===== config.mk =====
export PLATFORM = asap7
export DESIGN_NAME = instr_sequencer
export DESIGN_NICKNAME = d
export VERILOG_FILES = /design/src/rtl/core_pkg.sv /design/src/rtl/fetch_watchdog.sv /design/src/rtl/instr_sequencer.sv
export SDC_FILE = /design/constraint.sdc
export NUM_CORES = 1
export LEC_CHECK = 0
export ABC_CLOCK_PERIOD_IN_PS = 408
export BUFFER_PORTS_ARGS = -buffer_cell BUFx2_ASAP7_75t_R
export CAP_MARGIN = 5
export CORE_MARGIN = 3
export CORE_UTILIZATION = 53
export CORNER = TC
export DETAILED_ROUTE_END_ITERATION = 10
export GPL_ROUTABILITY_DRIVEN = 0
export GPL_TIMING_DRIVEN = 0
export PLACE_DENSITY = 0.78
export REMOVE_ABC_BUFFERS = 1
export SLEW_MARGIN = 20
export SYNTH_ARGS = -nofsm -noshare
export SYNTH_HDL_FRONTEND = slang
export SYNTH_SLANG_ARGS = --single-unit

===== constraint.sdc =====
# times in ps, capacitances in fF
create_clock -name clk -period 408 [get_ports clk]
set_input_delay 81.6 -clock clk [delete_from_list [all_inputs] [get_ports clk]]
set_output_delay 81.6 -clock clk [all_outputs]
set_load 1 [all_outputs]

===== src/rtl/core_pkg.sv =====
`timescale 1ns/1ps
// core_pkg
// Shared definitions for the RV32 fetch/execute sequencer:
//   seq_state_t   - sequencer FSM states
//   OPC_RTYPE/ITYPE, INSTR_EBREAK - encodings the sequencer recognises
//   PC_STEP       - PC increment per retired instruction
//   is_alu_op()   - true when the opcode belongs to a register/immediate ALU op
package core_pkg;

  typedef enum logic [2:0] {
    IDLE  = 3'd0,
    FETCH = 3'd1,
    EXEC  = 3'd2,
    WB    = 3'd3,
    HALT  = 3'd4
  } seq_state_t;

  localparam logic [6:0]  OPC_RTYPE    = 7'b0110011;
  localparam logic [6:0]  OPC_ITYPE    = 7'b0010011;
  localparam logic [31:0] INSTR_EBREAK = 32'h0010_0073;
  localparam logic [31:0] PC_STEP      = 32'd4;

  function automatic logic is_alu_op(input logic [31:0] word);
    return (word[6:0] == OPC_RTYPE) || (word[6:0] == OPC_ITYPE);
  endfunction

endpackage


===== src/rtl/fetch_watchdog.sv =====
`timescale 1ns/1ps
// fetch_watchdog
// Counts cycles spent waiting for an instruction-memory acknowledge.
// Ports:
//   clk, resetn  - core clock, synchronous active-low reset
//   clear        - restart the count (held while not fetching)
//   count_en     - one more fetch cycle has elapsed
//   expired      - current cycle is the last allowed fetch cycle
module fetch_watchdog #(
  parameter int TIMEOUT_CYCLES = 64
) (
  input  logic clk,
  input  logic resetn,
  input  logic clear,
  input  logic count_en,
  output logic expired
);

  localparam int CW = $clog2(TIMEOUT_CYCLES);
  localparam logic [CW-1:0] LAST = CW'(TIMEOUT_CYCLES - 1);

  logic [CW-1:0] count_r;

  // Cycle counter; saturates at the last allowed cycle so it can never wrap
  always_ff @(posedge clk) begin
    if (!resetn) begin
      count_r <= '0;
    end else if (clear) begin
      count_r <= '0;
    end else if (count_en && (count_r != LAST)) begin
      count_r <= count_r + {{(CW-1){1'b0}}, 1'b1};
    end else begin
      count_r <= count_r;
    end
  end

  assign expired = (count_r == LAST);

endmodule


===== src/rtl/instr_sequencer.sv =====
`timescale 1ns/1ps
// instr_sequencer
// Multi-cycle FETCH -> EXEC -> WB sequencer for the RV32 integer core. Owns
// the PC, the instruction register and the retire counter, and halts on
// EBREAK, an unsupported opcode or a fetch timeout.
// Ports:
//   clk, resetn          - core clock, synchronous active-low reset
//   run                  - allow sequencing to start / continue
//   imem_req, imem_addr  - fetch request and address (address is the PC)
//   imem_ack, imem_rdata - fetch response; data sampled on the ack cycle
//   instr, instr_valid   - instruction register and its EXEC qualifier
//   reg_write_in, rf_we  - decode write request and its WB-gated version
//   pc                   - program counter
//   halted, fault        - HALT state and whether it was caused by an error
//   retired_count        - number of retired instructions (wraps)
module instr_sequencer
  import core_pkg::*;
#(
  parameter logic [31:0] RESET_PC       = 32'h0000_0000,
  parameter int          TIMEOUT_CYCLES = 64
) (
  input  logic        clk,
  input  logic        resetn,
  input  logic        run,
  output logic        imem_req,
  output logic [31:0] imem_addr,
  input  logic        imem_ack,
  input  logic [31:0] imem_rdata,
  output logic [31:0] instr,
  output logic        instr_valid,
  input  logic        reg_write_in,
  output logic        rf_we,
  output logic [31:0] pc,
  output logic        halted,
  output logic        fault,
  output logic [31:0] retired_count
);

  seq_state_t  state_r;
  seq_state_t  next_state_s;
  logic [31:0] pc_r;
  logic [31:0] instr_r;
  logic [31:0] retired_r;
  logic        fault_r;
  logic        wb_s;
  logic        wd_expired_s;

  // The watchdog restarts whenever we are outside FETCH, so every fetch
  // begins with a fresh count.
  fetch_watchdog #(
    .TIMEOUT_CYCLES (TIMEOUT_CYCLES)
  ) u_watchdog (
    .clk      (clk),
    .resetn   (resetn),
    .clear    (state_r != FETCH),
    .count_en (state_r == FETCH),
    .expired  (wd_expired_s)
  );

  // FSM state register
  always_ff @(posedge clk) begin
    if (!resetn) begin
      state_r <= IDLE;
    end else begin
      state_r <= next_state_s;
    end
  end

  // FSM next-state logic; an acknowledge beats a simultaneous timeout
  always_comb begin
    next_state_s = state_r;
    case (state_r)
      IDLE: begin
        if (run) next_state_s = FETCH;
        else     next_state_s = IDLE;
      end
      FETCH: begin
        if (imem_ack)          next_state_s = EXEC;
        else if (wd_expired_s) next_state_s = HALT;
        else                   next_state_s = FETCH;
      end
      EXEC: begin
        if (is_alu_op(instr_r)) next_state_s = WB;
        else                    next_state_s = HALT;
      end
      WB: begin
        if (run) next_state_s = FETCH;
        else     next_state_s = IDLE;
      end
      HALT:    next_state_s = HALT;
      default: next_state_s = HALT;
    endcase
  end

  // FSM output decode: every qualifier depends on the state alone
  always_comb begin
    imem_req    = 1'b0;
    instr_valid = 1'b0;
    halted      = 1'b0;
    wb_s        = 1'b0;
    case (state_r)
      IDLE:    imem_req    = 1'b0;
      FETCH:   imem_req    = 1'b1;
      EXEC:    instr_valid = 1'b1;
      WB:      wb_s        = 1'b1;
      HALT:    halted      = 1'b1;
      default: halted      = 1'b1;
    endcase
  end

  // Instruction register: loads only on an acknowledged fetch
  always_ff @(posedge clk) begin
    if (!resetn) begin
      instr_r <= 32'h0000_0000;
    end else if ((state_r == FETCH) && imem_ack) begin
      instr_r <= imem_rdata;
    end else begin
      instr_r <= instr_r;
    end
  end

  // PC and retire counter advance once per instruction, in WB; both wrap
  always_ff @(posedge clk) begin
    if (!resetn) begin
      pc_r      <= RESET_PC;
      retired_r <= 32'h0000_0000;
    end else if (state_r == WB) begin
      pc_r      <= pc_r + PC_STEP;
      retired_r <= retired_r + 32'd1;
    end else begin
      pc_r      <= pc_r;
      retired_r <= retired_r;
    end
  end

  // Fault flag: set on a timed-out fetch or an unsupported, non-EBREAK
  // instruction; held through HALT until reset
  always_ff @(posedge clk) begin
    if (!resetn) begin
      fault_r <= 1'b0;
    end else begin
      case (state_r)
        FETCH: begin
          if (!imem_ack && wd_expired_s) fault_r <= 1'b1;
          else                           fault_r <= fault_r;
        end
        EXEC: begin
          if (!is_alu_op(instr_r) && (instr_r != INSTR_EBREAK)) fault_r <= 1'b1;
          else                                                    fault_r <= fault_r;
        end
        default: fault_r <= fault_r;
      endcase
    end
  end

  assign imem_addr     = pc_r;
  assign pc            = pc_r;
  assign instr         = instr_r;
  assign fault         = fault_r;
  assign retired_count = retired_r;
  assign rf_we         = wb_s & reg_write_in;

endmodule


Yosys cells after proc, flatten, opt, wreduce, memory -nomap -nowiden
Index checks and enable logic that the tools add are counted.

storage, ports and cells
  register bits after elaboration = 106
  bits in latches = 0
  bits in writable memories = 0
  ROM bits = 0
  input port bits = 37
  output and inout bits = 133
  logic and storage cells = 47
  memories = 0

operators by class
  $add $sub $neg = 3
  multiply operators = 0
  div/mod/pow operators = 0
  magnitude comparators = 0
  equality and inequality tests = 11
  shift operators = 0
  mux-type cells = 12
  bitwise gates (word level) = 2
  reduce and logical (&&, ||, !) cells = 13

operator list
  operator                                             count
  adder 32 x 1 -> 32 bit, second input constant        1
  adder 32 x 3 -> 32 bit, second input constant        1
  != test 32 x 21 -> 1 bit, second input constant      1
  2-to-1 mux 3 bit                                     3
  case mux 3 bit (3 select lines)                      1
  equality test 7 x 5 -> 1 bit, second input constant  1
  equality test 7 x 6 -> 1 bit, second input constant  1
  2-to-1 mux 1 bit                                     7
  adder 6 x 1 -> 6 bit, second input constant          1
  equality test 3 x 2 -> 1 bit, second input constant  2
  equality test 6 bit, second input constant           1
  != test 6 bit, second input constant                 1
  logical AND 1 bit                                    4
  != test 2 bit, second input constant                 2
  OR reduction 2 bit                                   2
  OR reduction 4 bit                                   1
  equality test 3 x 1 -> 1 bit, second input constant  1
  logical NOT 3 bit                                    1
  != test 3 x 1 -> 1 bit, second input constant        1
  AND reduction 3 bit                                  1
  logical NOT 1 bit                                    2
  case mux 1 bit (2 select lines)                      1
  nonzero test 2 bit                                   1
  AND 1 bit                                            1
  2 further kinds                                      2

Longest topological paths before layout
Gate-level depths: netlist (run 1).

  word-level depth = 6
  gate-level depth with buffers = 7
  depth with buffers taken out = 6

By module
A second synthesis (run 1) with hierarchy kept.

second synthesis, totals
  cells, all modules = 628
  area total of the unflattened synthesis = 76.778 um^2

modules (own cells, without submodules)
  module           times used  cells an instance  area an instance (um^2)  seq. area each (um^2)
  instr_sequencer  1           593                72.258                   28.577
  fetch_watchdog   1           35                 4.520                    1.750

Worst setup path before layout (run 1)
OpenSTA, ideal clock, no wires.

  path type = flip-flop to flip-flop
  start = register pc_r[15] (netlist: imem_addr[15])
  end = register pc_r[30] (netlist: imem_addr[30])
  data arrival time = 290.4 ps
  required time = 386.4 ps
  setup slack = 96.0 ps
  cell stages (with the launch flop) = 7
  buffers on the path = 1
  path through = DFFHQNx1 > OR4x1 > OR5x1 > OR5x1 > BUFx6f > OR3x1 > AOI21x1

on the way
  longest elaborated chain between the ends = 1

ends and longest elaborated chain
  item                    RTL line                text
  from (decl)             instr_sequencer.sv:41   logic [31:0] pc_r;
  from (signal assigned)  instr_sequencer.sv:128  pc_r <= pc_r + PC_STEP;
  from (signal assigned)  instr_sequencer.sv:131  pc_r <= pc_r;
  adder 32 x 3 -> 32 bit  instr_sequencer.sv:128

Every way passes these cells.
A chain may end at the register's enable or synchronous reset.

Final worst setup path (run 1)
  start = register state_r[1]
  end = output imem_req

on the way
  longest elaborated chain between the ends = 2

ends and longest elaborated chain
  item                          RTL line                text
  from (decl)                   instr_sequencer.sv:39   seq_state_t state_r;
  from (signal assigned)        instr_sequencer.sv:65   state_r <= next_state_s;
  equality test 3 x 1 -> 1 bit  instr_sequencer.sv:101  case (state_r)
  2-to-1 mux 1 bit              instr_sequencer.sv:101
  to (decl)                     instr_sequencer.sv:25   output logic imem_req,

Every way passes these cells.

==> impl_results.md, run 1 <==
- Avg Cell Area, Syn: 0.123 sq um
- Warnings, synthesis: 1
- Clock sinks: 104
- Count of input and output buffers: roughly 170
- PwrDens: 6300 mW/mm^2
- Via count: 5755
- WL M3: between 800 and 900 um
- Layout cell share with drive strength beyond 1: 40.8%
- Post-Syn Area: 76.2 sq um
- WL M4: 359 um
- Post-synthesis cell type count: 30
- Overall Global Routing Usage: about 7%
- CP arrival: around 320 ps
- Total negative slack: 0 ps
- First drt pass iteration count: 3
- Via-to-Cell Ratio: approximately 7
- Synth top area cells: DFFHQNx1 40%, BUFx2 6.1%, INVx1 5.9%, OA211x2 5.4%, XNOR2x2 5.3%
- Die ar.: around 320 sq um
- Filler cells: around 730
- Multi-input gate area: 36.2 sq um
- 1st-iter DRT viols: 114
- Final net count: 769
- Starting Density: 55.0%
- CTS tree: built
- Rel. slew slack: 33.1%
- Final min period: 402 ps
- Area Overhead vs Synth: 15.5%
- Pre-CTS setup slack: -71.2 ps
- Register area: 30.3 sq um
- Total Wirelength: 1.90 mm
- Fin. max-slew vios: 0
- Worst Path Required: 326 ps
- Setup Skew: 4.95 ps
- Critical setup path kind: reg -> out
- Clock Latency Late Sink: 68 ps
- Synth top area share: approximately two fifths
- Startpoint Class: flip-flop
- Peak supply drop: 2.84 mV
- Vias in the first global route: about 5400
- ANT nets after route: 0
- Worst-path clk slew: 30 ps
- Synth Instances: 620
- Final worst slack: 6.20 ps
- Global route total overflow: 0
- I/O pin count: between 150 and 200
- Total CTS buffers: 9
- Seq/Total Area, Yosys: 39.8%
- Tcrit/Tclk final: between 90% and 100%
- Clock root buffer: BUFx4
- Yosys reg bits: 104
- Max Cap Viol: 0
- M2 Wirelength: 585 um
- DR WL/cell: 2.32 um
- Clock Path Buffers: 2
- Overall power: 0.554 mW
- FMAX: 2.49 GHz
- Fin util: 63.5%
- Unrepaired setup endpoints after global routing: no
- Leakage: 87.3 nW
- CP endpoint kind: primary output
- Status: complete, no violations
- Crit-path cells: INVx1 > OR3x1 > INVx4 > BUFx2
- DRC Markers: 0
- Post-route design area: 87.9 sq um
- Antenna cells: 0
- H-tree depth: 3
- CP max stage cell: DFFHQNx1
- Placed instance area: 85.8 sq um
- # setup viols final: 0
- First-pass GRT wire length: 2.85 mm
- Worst-path fanout max: 36
- Final Hold Viols: 0
- Worst slew pin tran: around 210 ps
- Chip height: 18.0 um
- Die X: between 15 and 20 um
- Fin cells: 822
- DP Cell Count: 807
- Final Hold Slack: ~42 ps
- Post-DP HPWL: between 1.5 and 2 mm
- Largest net degree at the start of global routing: between 90 and 100
- Dominant cell type by area after synthesis: DFFHQNx1
- Core Area: 139 sq um
- Row Count: 43
- Worst Hold Class: in -> reg
- Largest stage delay, worst path: between 70 and 80 ps
[worst max-delay path, delay by kind of cell, from the launching register on]
family,cells,cell delay (ps)
buf+inv,3,108
flops,1,75
simple gates,1,53
[final timing paths]
check,from,endpoint,slack (ps),depth (start not counted)
setup reg to reg,imem_addr[15],imem_addr[28],72,5
hold / removal,imem_rdata[6],instr[6],42,2
hold reg to reg,u_watchdog.count_r[5],u_watchdog.count_r[5],58,1
setup / recovery,state_r[1],imem_req,6,4
[where the power goes]
group / switching, mW / internal [mW]
clock network: 0.100 / 0.0847
logic: 0.0277 / 0.0275
registers: 0.00399 / 0.310
total: 0.132 / 0.422
[synth_stat cells, drive strengths merged]
cell type,n
INV,106
DFFHQN,104
BUF,67
OR3,42
AO21,41
AND3,36
OR4,36
OA211,35
AND2,30
XNOR2,25
OR5,20
OAI21,19
NAND2,11
OR2,11
AOI21,7
NOR2,6
AO31,5
NOR3,5
OA21,5
AND4,3
AND5,2
AO32,1
AO33,1
TIELO,1
XOR2,1
[repair_timing]
action,in CTS,in global routing
gates resized for setup,3,1
hold endpoints to repair,0,0
setup endpoints to repair,33,1
pin swaps,0,0
setup buffers,0,0
cloned,0,0
hold buffers,0,0
[sequential cells by signal, indices dropped and copies added (netlist names)]
| name | flops |
|---|---|
| u_watchdog.count_r | 6 |
| instr | 32 |
| fault | 1 |
| state_r | 3 |
| imem_addr | 30 |
| retired_count | 32 |
[metal layers]
metal | global-route usage, % | up-vias | part of all wire (%)
M7 | 0 | - | 0
M6 | 0 | 0 | 0
M5 | 2.38 | 2 | 5.4
M4 | 6.69 | 107 | 19
M3 | 13.0 | 386 | 45
M2 | 12.2 | 2966 | 31
M1 | - | 2294 | -
[cell families after synthesis]
group,share of synthesized area [%]
flops,39.8
compound gates,16.6
other cells,0.0574
buf+inv,12.7
xor+xnor,5.48
simple gates,25.3
[area by class of cell]
class / count / area share [%]
Clock buffer: 13 / 1.99
Clock inverter: 2 / 0.249
Sequential cell: 104 / 34.5
Tie cell: 4 / 0.199
Tap cell: 86 / 2.85
Timing Repair Buffer: 165 / 13.7
Inverter: 106 / 5.37
Multi-Input combinational cell: 342 / 41.1
[cell usage in the layout, fill, tap and decap left out, types with 6 or more instances in the layout]
| cell type | Yosys | final |
|---|---|---|
| AND2x2 | 30 | 30 |
| AND3x1 | 36 | 36 |
| AO21x1 | 41 | 41 |
| AOI21x1 | 7 | 7 |
| BUFx2 | 64 | 165 |
| BUFx4 | 0 | 9 |
| DFFHQNx1 | 104 | 104 |
| INVx1 | 103 | 102 |
| NAND2x1 | 11 | 10 |
| NOR2x1 | 6 | 6 |
| OA211x2 | 35 | 35 |
| OAI21x1 | 19 | 19 |
| OR2x2 | 10 | 10 |
| OR3x1 | 42 | 42 |
| OR4x1 | 34 | 34 |
| OR5x1 | 20 | 20 |
| XNOR2x2 | 25 | 25 |
(Power assumes the default switching activity.)
==> run 2: changes to the inputs <==
--- a/config.mk
+++ b/config.mk
@@ -9,12 +9,12 @@
 export BUFFER_PORTS_ARGS = -buffer_cell BUFx2_ASAP7_75t_R
 export CAP_MARGIN = 5
 export CORE_MARGIN = 3
-export CORE_UTILIZATION = 53
+export CORE_UTILIZATION = 50
 export CORNER = TC
 export DETAILED_ROUTE_END_ITERATION = 10
 export GPL_ROUTABILITY_DRIVEN = 0
 export GPL_TIMING_DRIVEN = 0
-export PLACE_DENSITY = 0.78
+export PLACE_DENSITY = 0.75
 export REMOVE_ABC_BUFFERS = 1
 export SLEW_MARGIN = 20
 export SYNTH_ARGS = -nofsm -noshare
==> impl_results.md, run 2 (synthesis gave the netlist of run 1 again) <==
- Status: complete, no violations
- # setup viols final: 0 (unchanged)
- 1st-iter DRT viols: 146 (+28%)
- Count of input and output buffers: 165 (unchanged)
- M2 Wirelength: 586 um (+0.17%)
- Flop pwr share: 56.1% (-0.5 points)
- Area Overhead vs Synth: 15.6%
- CTS tree: built
- Max Cap Viol: 0 (unchanged)
- Clock Path Buffers: 2 (unchanged)
- Critical setup path kind: reg -> out
- Global route total overflow: 0 (unchanged)
- Worst-path clk slew: 31 ps (about the same)
- H-tree depth: 3 (unchanged)
- Chip height: 18.3 um (+2.0%)
- Setup Skew: 4.75 ps (-0.200 ps)
- Largest stage delay, worst path: 77 ps (about the same)
- Total negative slack: 0 ps (unchanged)
- I/O pin count: 170 (unchanged)
- Final net count: 769 (unchanged)
- Clock sinks: 104 (unchanged)
- Die ar.: 336 sq um (+4.0%)
- Clock power share: 34.1% (+0.7 points)
- Final Hold Viols: 0 (unchanged)
- Unrepaired setup endpoints after global routing: no
- Via-to-Cell Ratio: 7.02 (+0.21%)
- Final min period: 399 ps (-2.31 ps)
- FMAX: 2.50 GHz (+0.58%)
- Row Count: 44 (+2.3%)
- Largest net degree at the start of global routing: 98 (unchanged)
- DRC Markers: 0 (unchanged)
- Core Area: 146 sq um (+5.6%)
- Starting Density: 52.1% (-2.9 points)
- Sw Share: 23.6% (-0.28 points)
- Leakage: 87.4 nW (+0.17%)
- Combinational share of power: 9.8% (-0.2 points)
- Combined buffer and inverter count along the critical path: 3 (unchanged)
- CP max stage cell: DFFHQNx1
- First-pass GRT wire length: 2.90 mm (+1.6%)
- Startpoint Class: flip-flop
- Peak supply drop: 2.42 mV (-15%)
- DR WL/cell: 2.32 um (+0.18%)
- Psw: 0.132 mW (-0.25%)
- Clock Latency Late Sink: 67 ps (about the same)
- Worst-path fanout max: 36 (unchanged)
- Layout cell share with drive strength beyond 1: 40.8% (unchanged)
- Die X: 18.3 um (+2.0%)
- Commonest non-fill, non-tap cell in the layout: BUFx2
- Fin util: 60.2% (-3.3 points)
- Via count: 5781 (+0.45%)
- WL M4: 335 um (-6.7%)
- Multi-input gate area: 36.2 sq um (unchanged)
- CP arrival: 318 ps (-2 ps)
- CP endpoint kind: primary output
- Fin. max-slew vios: 0 (unchanged)
- Commonest cells after routing, fill and taps aside: 165 x BUFx2, 104 x DFFHQNx1, 102 x INVx1
- Antenna cells: 0 (unchanged)
- PwrDens: 6350 mW/mm^2 (+0.79%)
- Vias in the first global route: 5523 (+2.2%)
- WL M3: 894 um (+4.4%)
- First drt pass iteration count: 4 (+1)
- ANT nets after route: 0 (unchanged)
- Tcrit/Tclk final: 97.9% (-0.57 points)
- Worst slew pin tran: 243 ps (+28.7 ps)
- Worst Path Required: 326 ps (about the same)
- Worst Hold Class: in -> reg
- Crit path max-delay family: buffers and inverters
- Clock root buffer: BUFx4
- Register area: 30.3 sq um (unchanged)
- Overall Global Routing Usage: 6.62% (-0.31 points)
- CTS Hold Buffers Added: 0 (unchanged)
- Post-DP HPWL: 1.52 mm (+0.13%)
- Crit-path cells: INVx1 > OR3x1 > INVx4 > BUFx2
- Post-CTS Setup Inserts: 0 (unchanged)
- Total CTS buffers: 9 (unchanged)
- Filler cells: 772 (+5.3%)
- P_int: 0.427 mW (+1.3%)
- Rel. slew slack: 24.1% (-9.0 points)
- Total Wirelength: 1.91 mm (+0.42%)
run 2: stage by stage:
step,instances,worst slack [ps],total power [mW],cell area (sq um),hold slack (ps)
3_5_place_dp,809,-69.0,0.382,85.9,58.9
2_1_floorplan,556,7.04,0.358,71.3,55.2
3_3_place_gp,809,-64.0,0.381,85.9,57.2
4_1_cts,824,7.05,0.563,88.0,39.7
6_report,824,8.52,0.559,88.0,41.5
5_1_grt,824,2.22,0.573,88.0,36.2
run 2: worst reg2reg max path, stage by stage, from the launching register on:
cell,delay [ps]
DFFHQNx1,74
OR4x1,60
OR5x1,60
OR5x1,73
OR3x1,41
AOI21x1,13
run 2: power by group through the flow:
stage | Sequential [mW] | Combinational, mW | Clock, mW
6_report | 0.314 | 0.0548 | 0.191
4_1_cts | 0.314 | 0.0550 | 0.194
5_1_grt | 0.314 | 0.0580 | 0.201
3_5_place_dp | 0.327 | 0.0547 | 0
2_1_floorplan | 0.327 | 0.0319 | 0
3_3_place_gp | 0.327 | 0.0541 | 0
run 2: cell type report:
| type | instances | share of cell area, % |
|---|---|---|
| multi-input combinational | 342 | 41.1 |
| sequential | 104 | 34.4 |
| timing repair buffer | 165 | 13.7 |
| inverter | 106 | 5.37 |
| tap | 88 | 2.91 |
| clock buffer | 13 | 2.09 |
| clock inverter | 2 | 0.232 |
| tie | 4 | 0.199 |
run 2: per-layer routing:
| layer | up-vias | track usage, % | part of all wire [%] |
|---|---|---|---|
| M7 | - | 0 | 0 |
| M6 | 0 | 0 | 0 |
| M5 | 0 | 1.96 | 5.0 |
| M4 | 97 | 6.31 | 18 |
| M3 | 375 | 13.2 | 47 |
| M2 | 3015 | 11.0 | 31 |
| M1 | 2294 | - | - |
run 2: final timing paths:
kind / endpoint / slack [ps] / cells after the start / from
hold / removal: instr[26] / 41 / 2 / imem_rdata[26]
hold reg to reg: u_watchdog.count_r[5] / 58 / 1 / u_watchdog.count_r[5]
setup reg to reg: imem_addr[30] / 72 / 5 / imem_addr[15]
setup / recovery: imem_req / 9 / 4 / state_r[1]
run 2: repair_timing:
| action | CTS | global route |
|---|---|---|
| setup endpoints to repair | 33 | 1 |
| gates cloned | 0 | 0 |
| hold endpoints to repair | 0 | 0 |
| pin swaps | 0 | 0 |
| resized for setup | 3 | 1 |
